===== src/rtl/lc3b_types.sv =====
// Shared types for the instruction/data cache to physical-memory arbiter.
package lc3b_types;

  localparam int LC3B_LINE_W = 128;

  typedef logic [15:0]            lc3b_word;
  typedef logic [LC3B_LINE_W-1:0] lc3b_c_line;

  typedef enum logic [1:0] {
    IDLE,
    SERVE_I,
    SERVE_D
  } lc3b_arb_state;

  typedef enum logic {
    GRANT_I,
    GRANT_D
  } lc3b_grant;

endpackage


===== src/rtl/sat_counter.sv =====
// Up-counter that sticks at all-ones instead of wrapping.
module sat_counter #(
  parameter int CNT_W = 16
) (
  input  logic             clk,
  input  logic             reset,
  input  logic             inc,
  output logic [CNT_W-1:0] count
);

  logic [CNT_W-1:0] count_q, count_d;

  always_comb begin
    count_d = count_q;
    if (inc && (count_q != '1)) count_d = count_q + 1'b1;
  end

  always_ff @(posedge clk or posedge reset) begin
    if (reset) count_q <= '0;
    else       count_q <= count_d;
  end

  assign count = count_q;

endmodule


===== src/rtl/mem_arbiter.sv =====
// Two-client arbiter sharing one physical-memory port between I-cache and D-cache.
// Contended grants alternate; every transaction is followed by one IDLE cycle.
module mem_arbiter
  import lc3b_types::*;
#(
  parameter int LINE_W = 128,
  parameter int CNT_W  = 16
) (
  input  logic              clk,
  input  logic              reset,
  input  logic              i_pmem_read,
  input  lc3b_word          i_pmem_address,
  output logic [LINE_W-1:0] i_pmem_rdata,
  output logic              i_pmem_resp,
  input  logic              d_pmem_read,
  input  logic              d_pmem_write,
  input  lc3b_word          d_pmem_address,
  input  logic [LINE_W-1:0] d_pmem_wdata,
  output logic [LINE_W-1:0] d_pmem_rdata,
  output logic              d_pmem_resp,
  output logic              pmem_read,
  output logic              pmem_write,
  output lc3b_word          pmem_address,
  output logic [LINE_W-1:0] pmem_wdata,
  input  logic [LINE_W-1:0] pmem_rdata,
  input  logic              pmem_resp,
  output logic [CNT_W-1:0]  i_grant_cnt,
  output logic [CNT_W-1:0]  d_grant_cnt
);

  lc3b_arb_state state_q, state_d;
  lc3b_grant     last_q, last_d;
  logic          i_req, d_req;
  logic          i_done, d_done;

  assign i_req  = i_pmem_read;
  assign d_req  = d_pmem_read | d_pmem_write;
  assign i_done = (state_q == SERVE_I) & pmem_resp;
  assign d_done = (state_q == SERVE_D) & pmem_resp;

  // D wins a tie unless it was the last one served
  always_comb begin
    state_d = state_q;
    last_d  = last_q;
    unique case (state_q)
      IDLE: begin
        if (d_req && (!i_req || (last_q == GRANT_I))) state_d = SERVE_D;
        else if (i_req)                                state_d = SERVE_I;
      end
      SERVE_I: begin
        if (pmem_resp) begin
          state_d = IDLE;
          last_d  = GRANT_I;
        end
      end
      SERVE_D: begin
        if (pmem_resp) begin
          state_d = IDLE;
          last_d  = GRANT_D;
        end
      end
      default: state_d = IDLE;
    endcase
  end

  always_ff @(posedge clk or posedge reset) begin
    if (reset) begin
      state_q <= IDLE;
      last_q  <= GRANT_I;
    end else begin
      state_q <= state_d;
      last_q  <= last_d;
    end
  end

  always_comb begin
    pmem_read    = 1'b0;
    pmem_write   = 1'b0;
    pmem_address = '0;
    pmem_wdata   = '0;
    i_pmem_resp  = 1'b0;
    d_pmem_resp  = 1'b0;
    unique case (state_q)
      SERVE_I: begin
        pmem_read    = 1'b1;
        pmem_address = i_pmem_address;
        i_pmem_resp  = pmem_resp;
      end
      SERVE_D: begin
        pmem_read    = d_pmem_read & ~d_pmem_write;
        pmem_write   = d_pmem_write;
        pmem_address = d_pmem_address;
        pmem_wdata   = d_pmem_wdata;
        d_pmem_resp  = pmem_resp;
      end
      default: ;
    endcase
  end

  assign i_pmem_rdata = pmem_rdata;
  assign d_pmem_rdata = pmem_rdata;

  sat_counter #(.CNT_W(CNT_W)) u_i_cnt (
    .clk   (clk),
    .reset (reset),
    .inc   (i_done),
    .count (i_grant_cnt)
  );

  sat_counter #(.CNT_W(CNT_W)) u_d_cnt (
    .clk   (clk),
    .reset (reset),
    .inc   (d_done),
    .count (d_grant_cnt)
  );

endmodule


===== config.mk =====
export PLATFORM = asap7
export DESIGN_NAME = mem_arbiter
export DESIGN_NICKNAME = d
export VERILOG_FILES = /design/src/rtl/lc3b_types.sv /design/src/rtl/sat_counter.sv /design/src/rtl/mem_arbiter.sv
export SDC_FILE = /design/constraint.sdc
export NUM_CORES = 1
export LEC_CHECK = 0
export BUFFER_PORTS_ARGS = -buffer_cell BUFx2_ASAP7_75t_R
export CORE_AREA = 1 1 24 24.2
export CORNER = BC
export DETAILED_ROUTE_END_ITERATION = 12
export DIE_AREA = 0 0 25 25.2
export GPL_TIMING_DRIVEN = 0
export PLACE_DENSITY = 0.48
export SYNTH_ARGS = -nofsm -noshare
export SYNTH_HDL_FRONTEND = slang
export SYNTH_SLANG_ARGS = --single-unit

===== constraint.sdc =====
# times in ps, capacitances in fF
create_clock -name clk -period 240 [get_ports clk]
set_input_delay 12 -clock clk [delete_from_list [all_inputs] [get_ports clk]]
set_output_delay 12 -clock clk [all_outputs]
set_load 0.5 [all_outputs]

===== asap7_excerpts/config.mk =====
# Some lines of asap7/config.mk
# The design's config.mk overrides what is set with ?=.
export DONT_USE_CELLS          = *x1p*_ASAP7* *xp*_ASAP7*
export DONT_USE_CELLS          += SDF* ICG*
export MIN_ROUTING_LAYER       ?= M2
export MIN_CLK_ROUTING_LAYER   ?= M4
export MAX_ROUTING_LAYER       ?= M7

===== asap7_excerpts/tech.lef =====
# Some lines of asap7/lef/asap7_tech_1x_201209.lef
LAYER M1
  TYPE ROUTING ;
  DIRECTION VERTICAL ;
  PITCH 0.036 ;
  WIDTH 0.018 ;
END M1
LAYER M2
  TYPE ROUTING ;
  DIRECTION HORIZONTAL ;
  WIDTH 0.018 ;
  PITCH 0.045 0.036 ;
END M2
LAYER M3
  TYPE ROUTING ;
  DIRECTION VERTICAL ;
  PITCH 0.036 ;
  WIDTH 0.018 ;
END M3
LAYER M4
  TYPE ROUTING ;
  DIRECTION HORIZONTAL ;
  PITCH 0.048 ;
  WIDTH 0.024 ;
END M4
LAYER M5
  TYPE ROUTING ;
  DIRECTION VERTICAL ;
  PITCH 0.048 ;
  WIDTH 0.024 ;
END M5
LAYER M6
  TYPE ROUTING ;
  DIRECTION HORIZONTAL ;
  PITCH 0.064 ;
  WIDTH 0.032 ;
END M6
LAYER M7
  TYPE ROUTING ;
  DIRECTION VERTICAL ;
  PITCH 0.064 ;
  WIDTH 0.032 ;
  TYPE ROUTING ;
  DIRECTION VERTICAL ;
END M7
# Some lines of asap7/lef/asap7sc7p5t_28_R_1x_220121a.lef
SITE asap7sc7p5t
  CLASS CORE ;
  SIZE 0.054 BY 0.270 ;
END asap7sc7p5t

===== asap7_excerpts/setRC.tcl =====
# Some lines of asap7/setRC.tcl
# Resistance in kohm and capacitance in fF, per um of wire. Final timing uses extracted values instead.
set_layer_rc -layer M2 -resistance 4.62311E-02 -capacitance 1.84542E-01
set_layer_rc -layer M3 -resistance 3.63251E-02 -capacitance 1.53955E-01
set_layer_rc -layer M4 -resistance 2.03083E-02 -capacitance 1.89434E-01
set_layer_rc -layer M5 -resistance 1.93005E-02 -capacitance 1.71593E-01
set_layer_rc -layer M6 -resistance 1.18619E-02 -capacitance 1.76146E-01
set_layer_rc -layer M7 -resistance 1.25311E-02 -capacitance 1.47030E-01
set_wire_rc -signal -resistance 3.23151E-02 -capacitance 1.73323E-01
set_wire_rc -clock -resistance 5.13971E-02 -capacitance 1.44549E-01

===== asap7_excerpts/cells.lib =====
/* Parts of the Liberty data used for synthesis and timing (excerpt, values as in the source).
   Cells: for some kinds of gate, the type with the most total area after synthesis (run 1). It also
   covers part of the worst setup path after layout (run 1). Delay tables are given for some arcs of
   that path. All files have the units and conditions of the first. Other cells, attributes and
   tables are omitted. */
/* asap7/lib/NLDM/asap7sc7p5t_AO_RVT_FF_nldm_211120.lib.gz */
library (asap7sc7p5t_AO_RVT_FF_nldm_211120) {
  delay_model : table_lookup;
  capacitive_load_unit (1,ff);
  leakage_power_unit : "1pW";
  time_unit : "1ps";
  voltage_unit : "1V";
  nom_temperature : 0;
  nom_voltage : 0.77;
  operating_conditions (PVT_0P77V_0C) {
    process : 1;
    temperature : 0;
    voltage : 0.77;
  }
  cell (AO22x1_ASAP7_75t_R) {
    area : 0.13122;
    leakage_power () {
      value : 71.8776;
    }
    pin (Y) {
      direction : output;
      function : "(A1 * A2) + (B1 * B2)";
    }
    pin (A1) {
      direction : input;
      capacitance : 0.415121;
    }
    pin (A2) {
      direction : input;
      capacitance : 0.451093;
    }
    pin (B1) {
      direction : input;
      capacitance : 0.439486;
    }
    pin (B2) {
      direction : input;
      capacitance : 0.466129;
    }
  }
}
/* asap7/lib/NLDM/asap7sc7p5t_INVBUF_RVT_FF_nldm_220122.lib.gz */
library (asap7sc7p5t_INVBUF_RVT_FF_nldm_211120) {
  lu_table_template (delay_template_7x7_x1) {
    variable_1 : input_net_transition;
    variable_2 : total_output_net_capacitance;
  }
  cell (BUFx2_ASAP7_75t_R) {
    area : 0.0729;
    leakage_power () {
      value : 86.9786;
    }
    pin (Y) {
      direction : output;
      function : "A";
      timing () {
        related_pin : "A";
        timing_sense : positive_unate;
        timing_type : combinational;
        cell_fall (delay_template_7x7_x1) {
          index_1 ("5, 10, 20, 40, 80, 160, 320");
          index_2 ("1.44, 2.88, 5.76, 11.52, 23.04, 46.08, 92.16");
          values ( \
            "13.3951, 15.6055, 19.421, 26.363, 39.8217, 66.6058, 120.096", \
            "15.033, 17.2451, 21.0313, 27.9712, 41.4448, 68.2199, 121.71", \
            "18.1586, 20.3794, 24.1683, 31.066, 44.5322, 71.325, 124.821", \
            "22.9131, 25.2633, 29.1814, 36.1697, 49.6531, 76.4239, 129.922", \
            "29.5341, 32.0679, 36.0939, 43.2757, 56.7233, 83.4518, 136.725", \
            "38.7051, 41.5085, 45.8997, 53.2235, 66.7106, 93.3994, 146.873", \
            "51.8613, 55.0698, 59.9474, 67.7138, 81.4166, 108.192, 161.789" \
          );
        }
      }
    }
    pin (A) {
      direction : input;
      capacitance : 0.577042;
    }
  }
}
/* asap7/lib/NLDM/asap7sc7p5t_SIMPLE_RVT_FF_nldm_211120.lib.gz */
library (asap7sc7p5t_SIMPLE_RVT_FF_nldm_250407) {
  cell (AND3x1_ASAP7_75t_R) {
    area : 0.08748;
    cell_leakage_power : 64.4823;
    leakage_power () {
      value : 64.4823;
    }
    pin (Y) {
      direction : output;
      function : "(A * B * C)";
    }
    pin (A) {
      direction : input;
      capacitance : 0.653322;
    }
    pin (B) {
      direction : input;
      capacitance : 0.612447;
    }
    pin (C) {
      direction : input;
      capacitance : 0.645417;
    }
  }
  cell (OR4x1_ASAP7_75t_R) {
    area : 0.10206;
    cell_leakage_power : 68.2901;
    leakage_power () {
      value : 68.2901;
    }
    pin (Y) {
      direction : output;
      function : "(A) + (B) + (C) + (D)";
    }
    pin (A) {
      direction : input;
      capacitance : 0.65693;
    }
    pin (B) {
      direction : input;
      capacitance : 0.613645;
    }
    pin (C) {
      direction : input;
      capacitance : 0.612334;
    }
    pin (D) {
      direction : input;
      capacitance : 0.630443;
    }
  }
}
/* asap7/lib/NLDM/asap7sc7p5t_SEQ_RVT_FF_nldm_220123.lib */
library (asap7sc7p5t_SEQ_RVT_FF_nldm_220123) {
  lu_table_template (delay_template_7x7) {
    variable_1 : input_net_transition;
    variable_2 : total_output_net_capacitance;
  }
  cell (DFFASRHQNx1_ASAP7_75t_R) {
    area : 0.37908;
    leakage_power () {
      value : 190.671;
    }
    pin (QN) {
      direction : output;
      function : "IQN";
      timing () {
        related_pin : "CLK";
        timing_sense : non_unate;
        timing_type : rising_edge;
        cell_fall (delay_template_7x7) {
          index_1 ("5, 10, 20, 40, 80, 160, 320");
          index_2 ("0.72, 1.44, 2.88, 5.76, 11.52, 23.04, 46.08");
          values ( \
            "36.5224, 40.4407, 46.7566, 56.3899, 71.9257, 99.6584, 153.253", \
            "38.0546, 41.9779, 48.2945, 57.9249, 73.4601, 101.169, 154.744", \
            "40.8568, 44.7739, 51.0991, 60.73, 76.2625, 103.966, 157.508", \
            "45.0069, 48.9207, 55.2367, 64.8754, 80.4174, 108.155, 161.747", \
            "50.5199, 54.4289, 60.7485, 70.3828, 85.9414, 113.695, 167.257", \
            "57.7569, 61.6462, 67.9493, 77.5765, 93.1119, 120.851, 174.49", \
            "66.8251, 70.6945, 76.9778, 86.5942, 102.135, 129.85, 183.41" \
          );
        }
      }
    }
    pin (CLK) {
      direction : input;
      capacitance : 0.503152;
    }
    pin (D) {
      direction : input;
      capacitance : 0.623429;
    }
    pin (RESETN) {
      direction : input;
      capacitance : 0.802909;
    }
    pin (SETN) {
      direction : input;
      capacitance : 1.16446;
    }
    ff (IQN,IQNN) {
      clear : "!SETN";
      clocked_on : "CLK";
      next_state : "!D";
      preset : "!RESETN";
    }
  }
}

### Yosys cells after proc, flatten, opt, wreduce, memory -nomap -nowiden

Index checks and enable logic that the tools add are counted.

* word-level logic and storage cells: 43
* latch bits: 0
* bits in registers: 35
* memory bits (writable): 0
* output and inout bits: 436
* memories kept: 0
* bits in read-only memories: 0

* multipliers: 0
* equal/unequal tests: 8
* divide/modulo/power cells: 0
* add/sub/neg operators: 2
* shift-type cells: 0
* reduce and logical (&&, ||, !) cells: 10
* bitwise logic cells: 6
* magnitude comparators: 0
* muxes and demuxes: 13

Operator list (count)
* $mux W128: 1
* $add A16 B1 Y16 const B: 2
* $ne A16 B16 Y1 const B: 2
* $pmux W16 S2: 1
* $mux W2: 3
* $mux W1: 5
* $ne A2 B2 Y1 const B: 2
* $pmux W1 S2: 2
* $pmux W2 S2: 1
* $and A1 B1 Y1: 3
* $logic_and A1 B1 Y1: 3
* $ne A3 B3 Y1 const B: 1
* $reduce_and A3 Y1: 1
* $eq A2 B1 Y1 const B: 1
* $eq A2 B2 Y1 const B: 1
* $logic_not A2 Y1: 1
* $ne A2 B1 Y1 const B: 1
* $not A1 Y1: 2
* $reduce_and A2 Y1: 1
* $reduce_bool A2 Y1: 1
* $reduce_or A2 Y1: 1
* $logic_not A1 Y1: 1
* $logic_or A1 B1 Y1: 1
* $or A1 B1 Y1: 1

### Longest topological paths before layout

Gate-level depths: netlist (run 1).

* depth in word-level cells: 5
* gate-level depth with buffers: 6
* mapped depth without buffers: 5

### Cells and area by module

From an unflattened synthesis (run 1), not the netlist that was laid out.

* cell total of the unflattened synthesis: 639
* area total of the unflattened synthesis: 77.391 µm²

Modules (own cells, without submodules)
* mem_arbiter: seq. area each 1.137 µm², area an instance 50.797 µm², cells an instance 457, times used 1
* sat_counter: seq. area each 6.065 µm², area an instance 13.297 µm², cells an instance 91, times used 2

### Worst setup path before layout (run 1)

Ideal clock, no wire load.

* path kind: reg2reg
* from: reg u_i_cnt.count_q[4], in the netlist u_i_cnt.count[4]
* to: reg u_i_cnt.count_q[11], in the netlist u_i_cnt.count[11]
* period minus slack after synthesis: 199.3 ps
* stages on the path, launching flop included: 5
* data arrival time: 184.1 ps
* setup slack: 40.7 ps
* library setup time: 15.2 ps
* required time: 224.8 ps
* cell sequence: DFFASRHQNx1 OR4x1 OR5x2 OR5x1 XNOR2x1

* cells in the longest elaborated chain, start to end: 2
* elaborated cells between the ends (all ways): 3

Ends and longest elaborated chain
* from (decl): line sat_counter.sv:11 `logic [CNT_W-1:0] count_q, count_d;`
* from (signal assigned): line sat_counter.sv:20 `else count_q <= count_d;`
* parallel branches: the longest is 2 deep, another holds $add A16 B1 Y16

Several ways; the timed one is not identified.
A chain may end at the register's enable or synchronous reset.

### Worst setup path in the final report (run 1)

* from: reg state_q[1]
* to: out pmem_wdata[98]

* cells in the longest elaborated chain, start to end: 2

Ends and longest elaborated chain
* from (decl): line mem_arbiter.sv:31 `lc3b_arb_state state_q, state_d;`
* from (signal assigned): line mem_arbiter.sv:71 `state_q <= state_d;`
* $eq A2 B2 Y1: line mem_arbiter.sv:83 `unique case (state_q)`
* $mux W128: line mem_arbiter.sv:83
* to (decl): line mem_arbiter.sv:24 `output logic [LINE_W-1:0] pmem_wdata,`

Every way passes these cells.

### Use of the excerpt's cells after synthesis (run 1)

Cells by type
* BUFx2: count 288, area 20.995 µm²
* DFFASRHQNx1: count 35, area 13.268 µm²
* AND3x1: count 132, area 11.547 µm²
* AO22x1: count 16, area 2.100 µm²
* OR4x1: count 19, area 1.939 µm²
* other types (22): count 122, area 11.372 µm²
* all cells: count 612, area 61.221 µm²

### Cell delays on the worst setup path of the routed design (run 1)

Extracted parasitics: loads include the wires, and delays are computed at the effective capacitance, not at the whole load.

* path kind: reg2out
* launch clock arrival: 35.9 ps

Arc by arc
* DFFASRHQNx1: arc CLK -> QN, transitions rise -> fall, wire delay to the input 0.0 ps, input transition 11.7 ps, fanout 1, load capacitance 0.63 fF, arc delay 38.0 ps
* BUFx2: arc A -> Y, transitions fall -> fall, wire delay to the input 0.0 ps, input transition 13.5 ps, fanout 8, load capacitance 6.69 fF, arc delay 22.9 ps
* INVx2: arc A -> Y, transitions fall -> rise, wire delay to the input 0.3 ps, input transition 20.8 ps, fanout 7, load capacitance 6.88 fF, arc delay 16.9 ps
* BUFx2: arc A -> Y, transitions rise -> rise, wire delay to the input 2.2 ps, input transition 26.1 ps, fanout 10, load capacitance 10.26 fF, arc delay 28.6 ps
* BUFx2: arc A -> Y, transitions rise -> rise, wire delay to the input 4.1 ps, input transition 38.5 ps, fanout 10, load capacitance 8.13 fF, arc delay 29.9 ps
* AND3x1: arc B -> Y, transitions rise -> rise, wire delay to the input 1.1 ps, input transition 28.6 ps, fanout 1, load capacitance 1.46 fF, arc delay 23.4 ps
* BUFx2: arc A -> Y, transitions rise -> rise, wire delay to the input 0.3 ps, input transition 13.8 ps, fanout 1, load capacitance 1.36 fF, arc delay 15.2 ps

* data arrival time: 219.0 ps
* required time: 228.0 ps
* setup slack: 9.0 ps

==> out/summary.log, run 1 <==
INFO  die            die_area=630µm²
INFO  die            starting_density_of_the_core=11.6%
INFO  global_routing largest_net_degree_at_the_start_of_global_routing=36
INFO  die            width_of_the_chip=25µm
INFO  logic_synthesis synthMostInstantiatedCell=BUFx2
INFO  logic_synthesis cell_types_occupying_the_most_area_after_synthesis=BUFx2, DFFASRHQNx1, AND3x1, AO22x1, OR4x1
INFO  drt            detail_route_m4_wl=712µm
INFO  power          share_seq_of_total_power=17.5%
INFO  clock_network  numClockSinks=35
INFO  sta            maxSlewViolCount=0
INFO  drt            wl_m2=1140µm
INFO  worst_setup_path reg2reg_setup_slack=27ps
INFO  global_routing number_of_global_route_vias_before_repair=7,744
INFO  sta            fin_skew=2.65ps
INFO  sta            finalHoldViolations=0
INFO  power          power.total=0.00213W
INFO  die            floorplan.core_area=527µm²
INFO  drt            route.detailed.wl_per_inst=2.71µm
INFO  logic_synthesis netlist-cell-type-count=27
INFO  clock_network  cts_htree_levels=2
INFO  cells_and_area layout.nets=1,549
INFO  power          power.switching=0.000849W
INFO  drt            final_antenna_net_count=0
INFO  global_routing global_route.overflow_total=0
INFO  flow_run       max_cap_viol_count=0
INFO  clock_network  clkTransAtPathRegs=12ps
INFO  min_path       worst_hold_path_type=primary input to flip-flop
INFO  power          cell_internal_pwr=0.00128W
INFO  cells_and_area antennaDiodeCount=0
INFO  sta            fmaxAchievable=4.33GHz
INFO  clock_network  number_of_buffers_created_by_cts=5
INFO  power          p_leak=64.3nW
INFO  global_routing wire_length_of_the_first_global_routing_pass=5110µm
INFO  logic_synthesis synth_seq_area_share=21.7%
INFO  sta            tightestPinTransition=228ps
INFO  sta            fin_setup_tns=0ps
INFO  drt            detailedRoute.firstPassIterationCount=4
INFO  logic_synthesis yosys_most_used_dff=DFFASRHQNx1
INFO  drt            detailroute.wirelength.m3=1540µm
INFO  logic_synthesis yosys_register_bits=35
INFO  clock_network  clock_tree_from_tritoncts=built
INFO  drt            first_iter_violations=95
INFO  worst_setup_path crit_type=flip-flop to output pin
INFO  global_routing grt_use_total=6.75%
INFO  die            floorplan.io_pins=730
INFO  place          place_hpwl=3530µm
INFO  logic_synthesis avgSynthCellArea=0.100µm²
INFO  cells_and_area post_route_cells_drive_above_1_share=74.2%
INFO  place          port-buffer-count=601
INFO  sta            setup_viol=0
INFO  logic_synthesis syn_area=61.2µm²
INFO  sta            max_slew_margin=28.8%
INFO  worst_setup_path critPathMaxFanout=10
INFO  worst_setup_path cp.arrival=219ps
INFO  clock_network  cts.path.max_buffers=2
INFO  drt            detail_route.drc_violations=0
INFO  power          switching_share=39.8%
INFO  clock_network  clkLatencyLatePin=38ps
INFO  power          vdd_drop_max=3.93mV
INFO  logic_synthesis synth_top_area_share=34.3%
INFO  power          power-per-cell-area=18,900nW/µm²
INFO  logic_synthesis async_flop_share=100%
INFO  drt            totalWireLength=3870µm
INFO  worst_setup_path worstPathRequired=228ps
INFO  worst_setup_path crit_path_end_kind=output pin
INFO  logic_synthesis ys.warnings.count=1
INFO  status         run_status=completed
INFO  cells_and_area flow.area_growth_from_synthesis=84.4%
INFO  sta            grt_setup_unrepaired=no
INFO  sta            finalCriticalPeriod=231ps
INFO  power          p_clk_share=10.1%
INFO  drt            via_count=8,293
INFO  logic_synthesis synth_largest_area_cell=BUFx2
INFO  logic_synthesis syn-instance-count=612
INFO  die            die_y=25.2µm
INFO  die            number_of_placement_rows=85
INFO  worst_setup_path startpoint_type=flip-flop
INFO  power          power.combinational.fraction=72.4%
INFO  place          place.gp.congestion=0.610
INFO  sta            min_period_over_period=96.3%
INFO  clock_network  clock_tree.root_cell=BUFx8
INFO  logic_synthesis synth_top_cells_by_count=BUFx2, AND3x1, INVx1
INFO  drt            vias_per_cell=5.82
state kept, by name, indices dropped and copies added (netlist names):
signal / count
last_q: 1
state_q: 2
u_d_cnt.count: 16
u_i_cnt.count: 16
power by group through the flow:
| stage | Combinational (W) | Clock [W] | Sequential, W |
|---|---|---|---|
| global placement | 0.00156 | 0 | 0.000379 |
| CTS | 0.00157 | 0.000222 | 0.000374 |
| global route | 0.00163 | 0.000228 | 0.000380 |
| detailed placement | 0.00156 | 0 | 0.000378 |
| floorplan | 0.000817 | 0 | 0.000367 |
| finish | 0.00154 | 0.000216 | 0.000373 |
repair_timing:
item                                    in CTS  in global routing
resized for setup                            1                  1
setup buffers                                0                  0
hold buffers                                 1                  0
endpoints found under the setup margin      53                 18
endpoints found under the hold margin        1                  0
path summary, 6_finish.rpt:
path	start	to	cells past startpoint
worst min-delay path	i_pmem_read	state_q[0]	3
min in group asynchronous	reset	u_d_cnt.count[0]	2
worst max register to register	u_i_cnt.count[4]	u_i_cnt.count[14]	4
max in group asynchronous	reset	u_i_cnt.count[1]	2
worst min register to register	u_d_cnt.count[15]	u_d_cnt.count[15]	1
worst max-delay path	state_q[1]	pmem_wdata[98]	6
cells by family after synthesis:
| kind of cell | after synthesis | share of synthesized area, % |
|---|---|---|
| other | 1 | 0.0714 |
| xor gates and xnor gates | 21 | 5.72 |
| DFF | 35 | 21.7 |
| buffers and inverters | 330 | 37.4 |
| and+or+nand+nor | 193 | 28.8 |
| AOI/OAI and AO/OA | 32 | 6.31 |
metal layers:
layer / part of all wire, % / vias up / track usage, %
M7: 0 / - / 0
M3: 40 / 938 / 12.0
M4: 18 / 463 / 5.63
M1: - / 3002 / -
M6: 0 / 0 / 0
M5: 12 / 0 / 4.51
M2: 30 / 3890 / 11.7
critical path, stage by stage (launching register included):
cell         delay, ps
DFFASRHQNx1         38
BUFx2               23
INVx2               17
BUFx2               29
BUFx2               30
AND3x1              23
BUFx2               15
cell usage in the layout (no fill, tap or decap), drive strengths merged, types with 7 or more instances in the layout:
| master | netlist | routed |
|---|---|---|
| NOR2 | 11 | 11 |
| INV | 41 | 43 |
| XNOR2 | 21 | 21 |
| DFFASRHQN | 35 | 35 |
| OR5 | 7 | 7 |
| BUF | 289 | 897 |
| OR4 | 23 | 23 |
| TIEHI | 1 | 35 |
| AND3 | 132 | 132 |
| AO22 | 16 | 16 |
| OR3 | 7 | 7 |
per-stage QoR:
stage          util (%)  cell area [µm²]  setup WS [ps]  hold WS, ps  cells
6_report           21.4              113           9.00         2.54   1426
5_1_grt            21.4              113          0.234         1.42   1426
4_1_cts            21.4              113           3.18         1.12   1426
3_5_place_dp       21.2              111           29.4         36.8   1417
3_3_place_gp       21.2              111           29.2         36.7   1417
2_1_floorplan         -             62.7           40.7         21.6    646
final cells by class:
cell class / count / area, µm²
clock inverters: 2 / 0.175
well taps: 170 / 4.96
clock buffers: 6 / 1.11
inverters: 41 / 1.82
multi-input cells: 246 / 25.0
tie cells: 35 / 1.53
fillers: 2371 / 414
plain buffers: 289 / 21.1
repair buffers: 602 / 43.9
flip-flops and latches: 35 / 13.3
Note: power is estimated with default switching activity, not from simulation.
==> run 2: changes to the inputs <==
--- a/config.mk
+++ b/config.mk
@@ -5,13 +5,13 @@
 export SDC_FILE = /design/constraint.sdc
 export NUM_CORES = 1
 export LEC_CHECK = 0
+export ABC_AREA = 0
 export BUFFER_PORTS_ARGS = -buffer_cell BUFx2_ASAP7_75t_R
 export CORE_AREA = 1 1 24 24.2
 export CORNER = BC
 export DETAILED_ROUTE_END_ITERATION = 12
 export DIE_AREA = 0 0 25 25.2
 export GPL_TIMING_DRIVEN = 0
-export PLACE_DENSITY = 0.48
 export SYNTH_ARGS = -nofsm -noshare
 export SYNTH_HDL_FRONTEND = slang
 export SYNTH_SLANG_ARGS = --single-unit
==> run 2 against run 1 <==
Compared with the run above:
- sequential cell count is the same
- routed wire length shrank 1.3%
- first-iteration DRC count grew 1.1%
- via count grew 1.2%
- core utilization is essentially flat
- die area is the same
- clock power shrank 3%
==> out/summary.log, run 2 (synthesis gave the netlist of run 1 again) <==
INFO  cells_and_area layout.cells.most_common=BUFx2
INFO  drt            detail_route.drc_violations=0
INFO  cells_and_area post_route_cells_drive_above_1_share=74.2%
INFO  worst_setup_path worstPathRequired=228ps
INFO  sta            grt_setup_unrepaired=no
INFO  die            floorplan.io_pins=730
INFO  place          dpl_cell_area=111µm²
INFO  clock_network  cts_htree_levels=2
INFO  sta            setup_viol=0
INFO  sta            maxSlewViolCount=0
INFO  sta            tightestPinTransition=226ps
INFO  clock_network  clock_tree_from_tritoncts=built
INFO  clock_network  clkTransAtPathRegs=11ps
INFO  clock_network  clkLatencyLatePin=37ps
INFO  global_routing wire_length_of_the_first_global_routing_pass=5110µm
INFO  power          power-per-cell-area=18,900nW/µm²
INFO  worst_setup_path critPathMaxFanout=10
INFO  cells_and_area final_cell_mix=BUFx2, AND3x1, INVx1
INFO  drt            route.detailed.wl_per_inst=2.68µm
INFO  worst_setup_path critical_path.n_buffers_inverters=5
INFO  power          vdd_drop_max=3.40mV
INFO  worst_setup_path crit_path_cell_trace=BUFx2 > INVx3 > BUFx3 > BUFx2 > AND3x1 > BUFx2
INFO  die            number_of_placement_rows=85
INFO  drt            vias_per_cell=5.89
INFO  worst_setup_path crit_path_end_kind=output pin
INFO  worst_setup_path reg2reg_setup_slack=27ps
INFO  clock_network  cts.path.max_buffers=2
INFO  flow_run       max_cap_viol_count=0
INFO  sta            max_slew_margin=29.3%
INFO  sta            finalCriticalPeriod=221ps
INFO  cells_and_area fin_area=113µm²
INFO  worst_setup_path critical_path.top_delay_family=buffers and inverters
INFO  sta            min_period_over_period=92.2%
INFO  sta            fmaxAchievable=4.52GHz
INFO  worst_setup_path startpoint_type=flip-flop
INFO  place          place.gp.congestion=0.643
INFO  worst_setup_path cp.arrival=209ps
INFO  die            width_of_the_chip=25µm
INFO  worst_setup_path timing.critical_path.slowest_stage_cell=DFFASRHQNx1
INFO  sta            hold_ws=2.09ps
INFO  global_routing largest_net_degree_at_the_start_of_global_routing=36
INFO  cells_and_area flow.area_growth_from_synthesis=84.4%
INFO  sta            fin_skew=2.19ps
INFO  status         run_status=completed
INFO  worst_setup_path max_stage_delay=38ps
INFO  drt            totalWireLength=3820µm
INFO  place          place_hpwl=3480µm
INFO  min_path       worst_hold_path_type=primary input to flip-flop
INFO  cells_and_area antennaDiodeCount=0
INFO  global_routing global_route.overflow_total=0
INFO  drt            via_count=8,395
INFO  global_routing number_of_global_route_vias_before_repair=7,833
INFO  clock_network  clock_tree.root_cell=BUFx8
INFO  worst_setup_path critPathMostFrequentCell=BUFx2
INFO  sta            fin_setup_tns=0ps
INFO  clock_network  number_of_buffers_created_by_cts=5
INFO  place          port-buffer-count=601
INFO  clock_network  numClockSinks=35
INFO  drt            detailedRoute.firstPassIterationCount=4
INFO  cells_and_area layout.nets=1,549
INFO  sta            finalHoldViolations=0
INFO  worst_setup_path crit_type=flip-flop to output pin
INFO  drt            first_iter_violations=96
INFO  die            die_area=630µm²
INFO  die            die_y=25.2µm
INFO  drt            final_antenna_net_count=0
INFO  die            starting_density_of_the_core=11.6%
INFO  global_routing grt_use_total=6.73%
INFO  die            floorplan.core_area=527µm²
INFO  power          p_leak=64.4nW
[run 2: where the power goes]
group	total, W	leakage, nW	internal (W)	switching [W]
Clock	0.000210	1.08	0.000133	0.0000770
Sequential	0.000374	4.19	0.000296	0.0000777
Combinational	0.00155	59.1	0.000865	0.000688
Total	0.00214	64.4	0.00129	0.000842
[run 2: worst min-delay path, cell delays in order]
cell and delay, ps:
BUFx2 11, AND3x1 11, OA21x2 15
[run 2: cell type report]
type,count,area [µm²]
Clock buffer,8,1.25
Timing Repair Buffer,602,43.9
Sequential cell,35,13.3
Inverter,41,1.84
Buffer,289,21.1
Fill cell,2213,414
Multi-Input combinational cell,246,25.0
Tap cell,170,4.96
Tie cell,35,1.53
[run 2: metal layers]
metal | global-route usage [%] | wire [µm] | vias to the layer above
M5 | 5.86 | 591 | 0
M1 | - | - | 2998
M4 | 4.71 | 673 | 471
M7 | 0 | 0 | -
M3 | 12.1 | 1520 | 983
M2 | 11.0 | 1030 | 3943
M6 | 0 | 0 | 0
[run 2: metrics by stage]
stage | utilization, % | total power, W | setup WS [ps] | cells
global placement | 21.2 | 0.00195 | 15.9 | 1417
CTS | 21.4 | 0.00217 | 2.13 | 1426
global route | 21.4 | 0.00225 | 1.53 | 1426
finish | 21.4 | 0.00214 | 18.8 | 1426
detailed placement | 21.2 | 0.00195 | 14.6 | 1417
floorplan | - | 0.00118 | 40.7 | 646
[run 2: worst paths after layout]
path                                   start                 to  cells past startpoint
hold reg to reg            u_d_cnt.count[15]  u_d_cnt.count[15]                      1
hold / removal                   i_pmem_read         state_q[0]                      3
setup reg to reg            u_i_cnt.count[4]  u_i_cnt.count[11]                      4
setup / recovery                  state_q[1]     pmem_wdata[97]                      6
max in group asynchronous              reset   u_i_cnt.count[0]                      2
min in group asynchronous              reset  u_d_cnt.count[11]                      2
[run 2: timing repair]
item | CTS | global route
hold buffers | 1 | 0
setup endpoints to repair | 112 | 13
setup buffers | 0 | 0
resized for setup | 4 | 2
gates cloned | 0 | 0
endpoints found under the hold margin | 1 | 0
==> run 3: changes to the inputs <==
--- a/config.mk
+++ b/config.mk
@@ -11,7 +11,7 @@
 export CORNER = BC
 export DETAILED_ROUTE_END_ITERATION = 12
 export DIE_AREA = 0 0 25 25.2
-export GPL_TIMING_DRIVEN = 0
+export PLACE_DENSITY = 0.48
 export SYNTH_ARGS = -nofsm -noshare
 export SYNTH_HDL_FRONTEND = slang
 export SYNTH_SLANG_ARGS = --single-unit
==> run 3 against run 2 <==
Compared with the run above:
- routed wire length down 21%
- worst hold slack better by 0.29 ps
- cell count down 37%
- clock-buffer cell count down 2
==> out/summary.log, run 3 (synthesis gave the netlist of run 1 again) <==
INFO  status         run_status=completed
INFO  cells_and_area post_route_cells_drive_above_1_share=55.1%
INFO  clock_network  numClockSinks=35
INFO  drt            route.detailed.wl_per_inst=3.38µm
INFO  worst_setup_path crit_cells=3
INFO  cells_and_area antennaDiodeCount=0
INFO  place          place.gp.congestion=0.602
INFO  cells_and_area final-instance-count-excl-fill=892
INFO  drt            via_count=5,813
INFO  power          p_leak=41.2nW
INFO  die            die_y=25.2µm
INFO  drt            first_iter_violations=67
INFO  cells_and_area final_cell_mix=BUFx2, AND3x1, INVx1
INFO  die            width_of_the_chip=25µm
INFO  worst_setup_path critical_path.reg2reg.startpoint=u_d_cnt.count[2]
INFO  cells_and_area layout.nets=1,015
INFO  sta            tightestPinTransition=183ps
INFO  place          port-buffer-count=345
INFO  clock_network  clock_tree.root_cell=BUFx8
INFO  worst_setup_path critical_path.top_delay_family=flip-flops
INFO  drt            final_antenna_net_count=0
INFO  place          dpl_cell_area=72.9µm²
INFO  cells_and_area final.fill_count=2,158
INFO  worst_setup_path critPathMaxFanout=74
INFO  worst_setup_path crit-reg2reg-capture=u_d_cnt.count[14]
INFO  clock_network  post_cts_resize_count=0
INFO  die            die_area=630µm²
INFO  min_path       min-delay-start=i_pmem_read
INFO  global_routing number_of_global_route_vias_before_repair=5,444
INFO  die            floorplan.core_area=527µm²
INFO  place          placed_cells=882
INFO  cells_and_area fin_area=74.3µm²
INFO  cells_and_area flow.area_growth_from_synthesis=21.3%
INFO  global_routing wire_length_of_the_first_global_routing_pass=3940µm
INFO  worst_setup_path crit_path_cell_trace=BUFx6f > AND3x1 > BUFx2
INFO  clock_network  clkLatencyLatePin=38ps
INFO  global_routing global_route.overflow_total=0
INFO  sta            fin_skew=2.59ps
INFO  clock_network  clkTransAtPathRegs=12ps
INFO  sta            finalHoldViolations=0
INFO  die            starting_density_of_the_core=11.6%
INFO  sta            setup_viol=0
INFO  sta            post-route-worst-setup-slack=10.8ps
INFO  power          power-per-cell-area=25,400nW/µm²
INFO  sta            finalCriticalPeriod=229ps
INFO  min_path       worst_hold_path_type=primary input to flip-flop
INFO  worst_setup_path critical_path.n_buffers_inverters=2
INFO  worst_setup_path timing.critical_path.slowest_stage_cell=DFFASRHQNx1
INFO  global_routing grt_use_total=5.34%
INFO  worst_setup_path r2r.worst_path.cells=4
INFO  worst_setup_path startpoint_type=flip-flop
INFO  global_routing largest_net_degree_at_the_start_of_global_routing=75
INFO  drt            totalWireLength=3020µm
INFO  clock_network  number_of_buffers_created_by_cts=5
INFO  clock_network  clock_tree_from_tritoncts=built
INFO  worst_setup_path crit_path_end_kind=output pin
INFO  die            number_of_placement_rows=85
INFO  die            floorplan.io_pins=730
INFO  cells_and_area layout.cells.most_common=BUFx2
INFO  worst_setup_path max_stage_delay=49ps
INFO  clock_network  cts.path.max_buffers=2
INFO  worst_setup_path crit_type=flip-flop to output pin
INFO  drt            detail_route.drc_violations=0
INFO  flow_run       max_cap_viol_count=0
INFO  power          vdd_drop_max=4.52mV
INFO  sta            maxSlewViolCount=0
INFO  worst_setup_path reg2reg_setup_slack=31ps
INFO  worst_setup_path cp.arrival=217ps
INFO  sta            fin_setup_tns=0ps
INFO  place          preCtsSetupSlack=32.5ps
INFO  sta            fmaxAchievable=4.36GHz
INFO  worst_setup_path worstPathRequired=228ps
INFO  drt            vias_per_cell=6.52
INFO  sta            max_slew_margin=42.8%
INFO  clock_network  cts_htree_levels=2
INFO  sta            hold_ws=2.38ps
INFO  place          place_hpwl=2600µm
INFO  sta            grt_setup_unrepaired=no
INFO  min_path       min_delay_path_depth=3
INFO  sta            min_period_over_period=95.5%
INFO  min_path       timing.hold.worst_endpoint=state_q[0]
INFO  drt            detailedRoute.firstPassIterationCount=3
[run 3: changes by cell type in the layout (fill, tap and decap cells not counted), sizes merged]
cell  change
BUF     -536
INV       +2
[run 3: routing by layer]
layer | wire (µm) | track usage, %
M2 | 806 | 8.41
M3 | 1040 | 8.14
M4 | 612 | 5.10
M5 | 418 | 3.98
M6 | 138 | 2.52
M7 | 0 | 0
[run 3: worst register-to-register path, delay by kind of cell (launching register included)]
family | cells | stage delay, ps
xor+xnor | 1 | 10
flops | 1 | 51
simple gates | 3 | 134
[run 3: worst max-delay path by stage]
stage	startpoint	slack (ps)	end
floorplan	u_i_cnt.count[4]	41	u_i_cnt.count[11]
global placement	u_d_cnt.count[0]	34	u_d_cnt.count[10]
detailed placement	u_d_cnt.count[2]	33	u_d_cnt.count[15]
CTS	state_q[0]	21	pmem_address[8]
global route	state_q[0]	4	pmem_wdata[72]
finish	state_q[0]	11	pmem_wdata[119]
[run 3: repair_timing]
| action | 4_1_cts | 5_1_grt |
|---|---|---|
| endpoints found under the hold margin | 14 | 0 |
| setup buffers | 0 | 0 |
| hold buffers | 2 | 0 |
[run 3: layout make-up]
class | count | area, µm² | area share, %
tap | 170 | 4.96 | 6.67
multi-input combinational | 246 | 25.0 | 33.7
sequential | 35 | 13.3 | 17.9
tie | 35 | 1.53 | 2.06
inverter | 41 | 1.82 | 2.45
timing repair buffer | 357 | 26.4 | 35.5
clock buffer | 6 | 1.11 | 1.49
clock inverter | 2 | 0.175 | 0.236
[run 3: power by group]
part | switching [W] | internal (W)
logic | 0.000600 | 0.000702
registers | 0.0000745 | 0.000295
clock network | 0.0000880 | 0.000127
[run 3: stage by stage]
| stage | util, % | total power [W] |
|---|---|---|
| final | 14.1 | 0.00189 |
| after global routing | 14.1 | 0.00198 |
| after CTS | 14.1 | 0.00192 |
| after detailed placement | 13.8 | 0.00169 |
| after global placement | 13.8 | 0.00169 |
| after floorplan | - | 0.00118 |
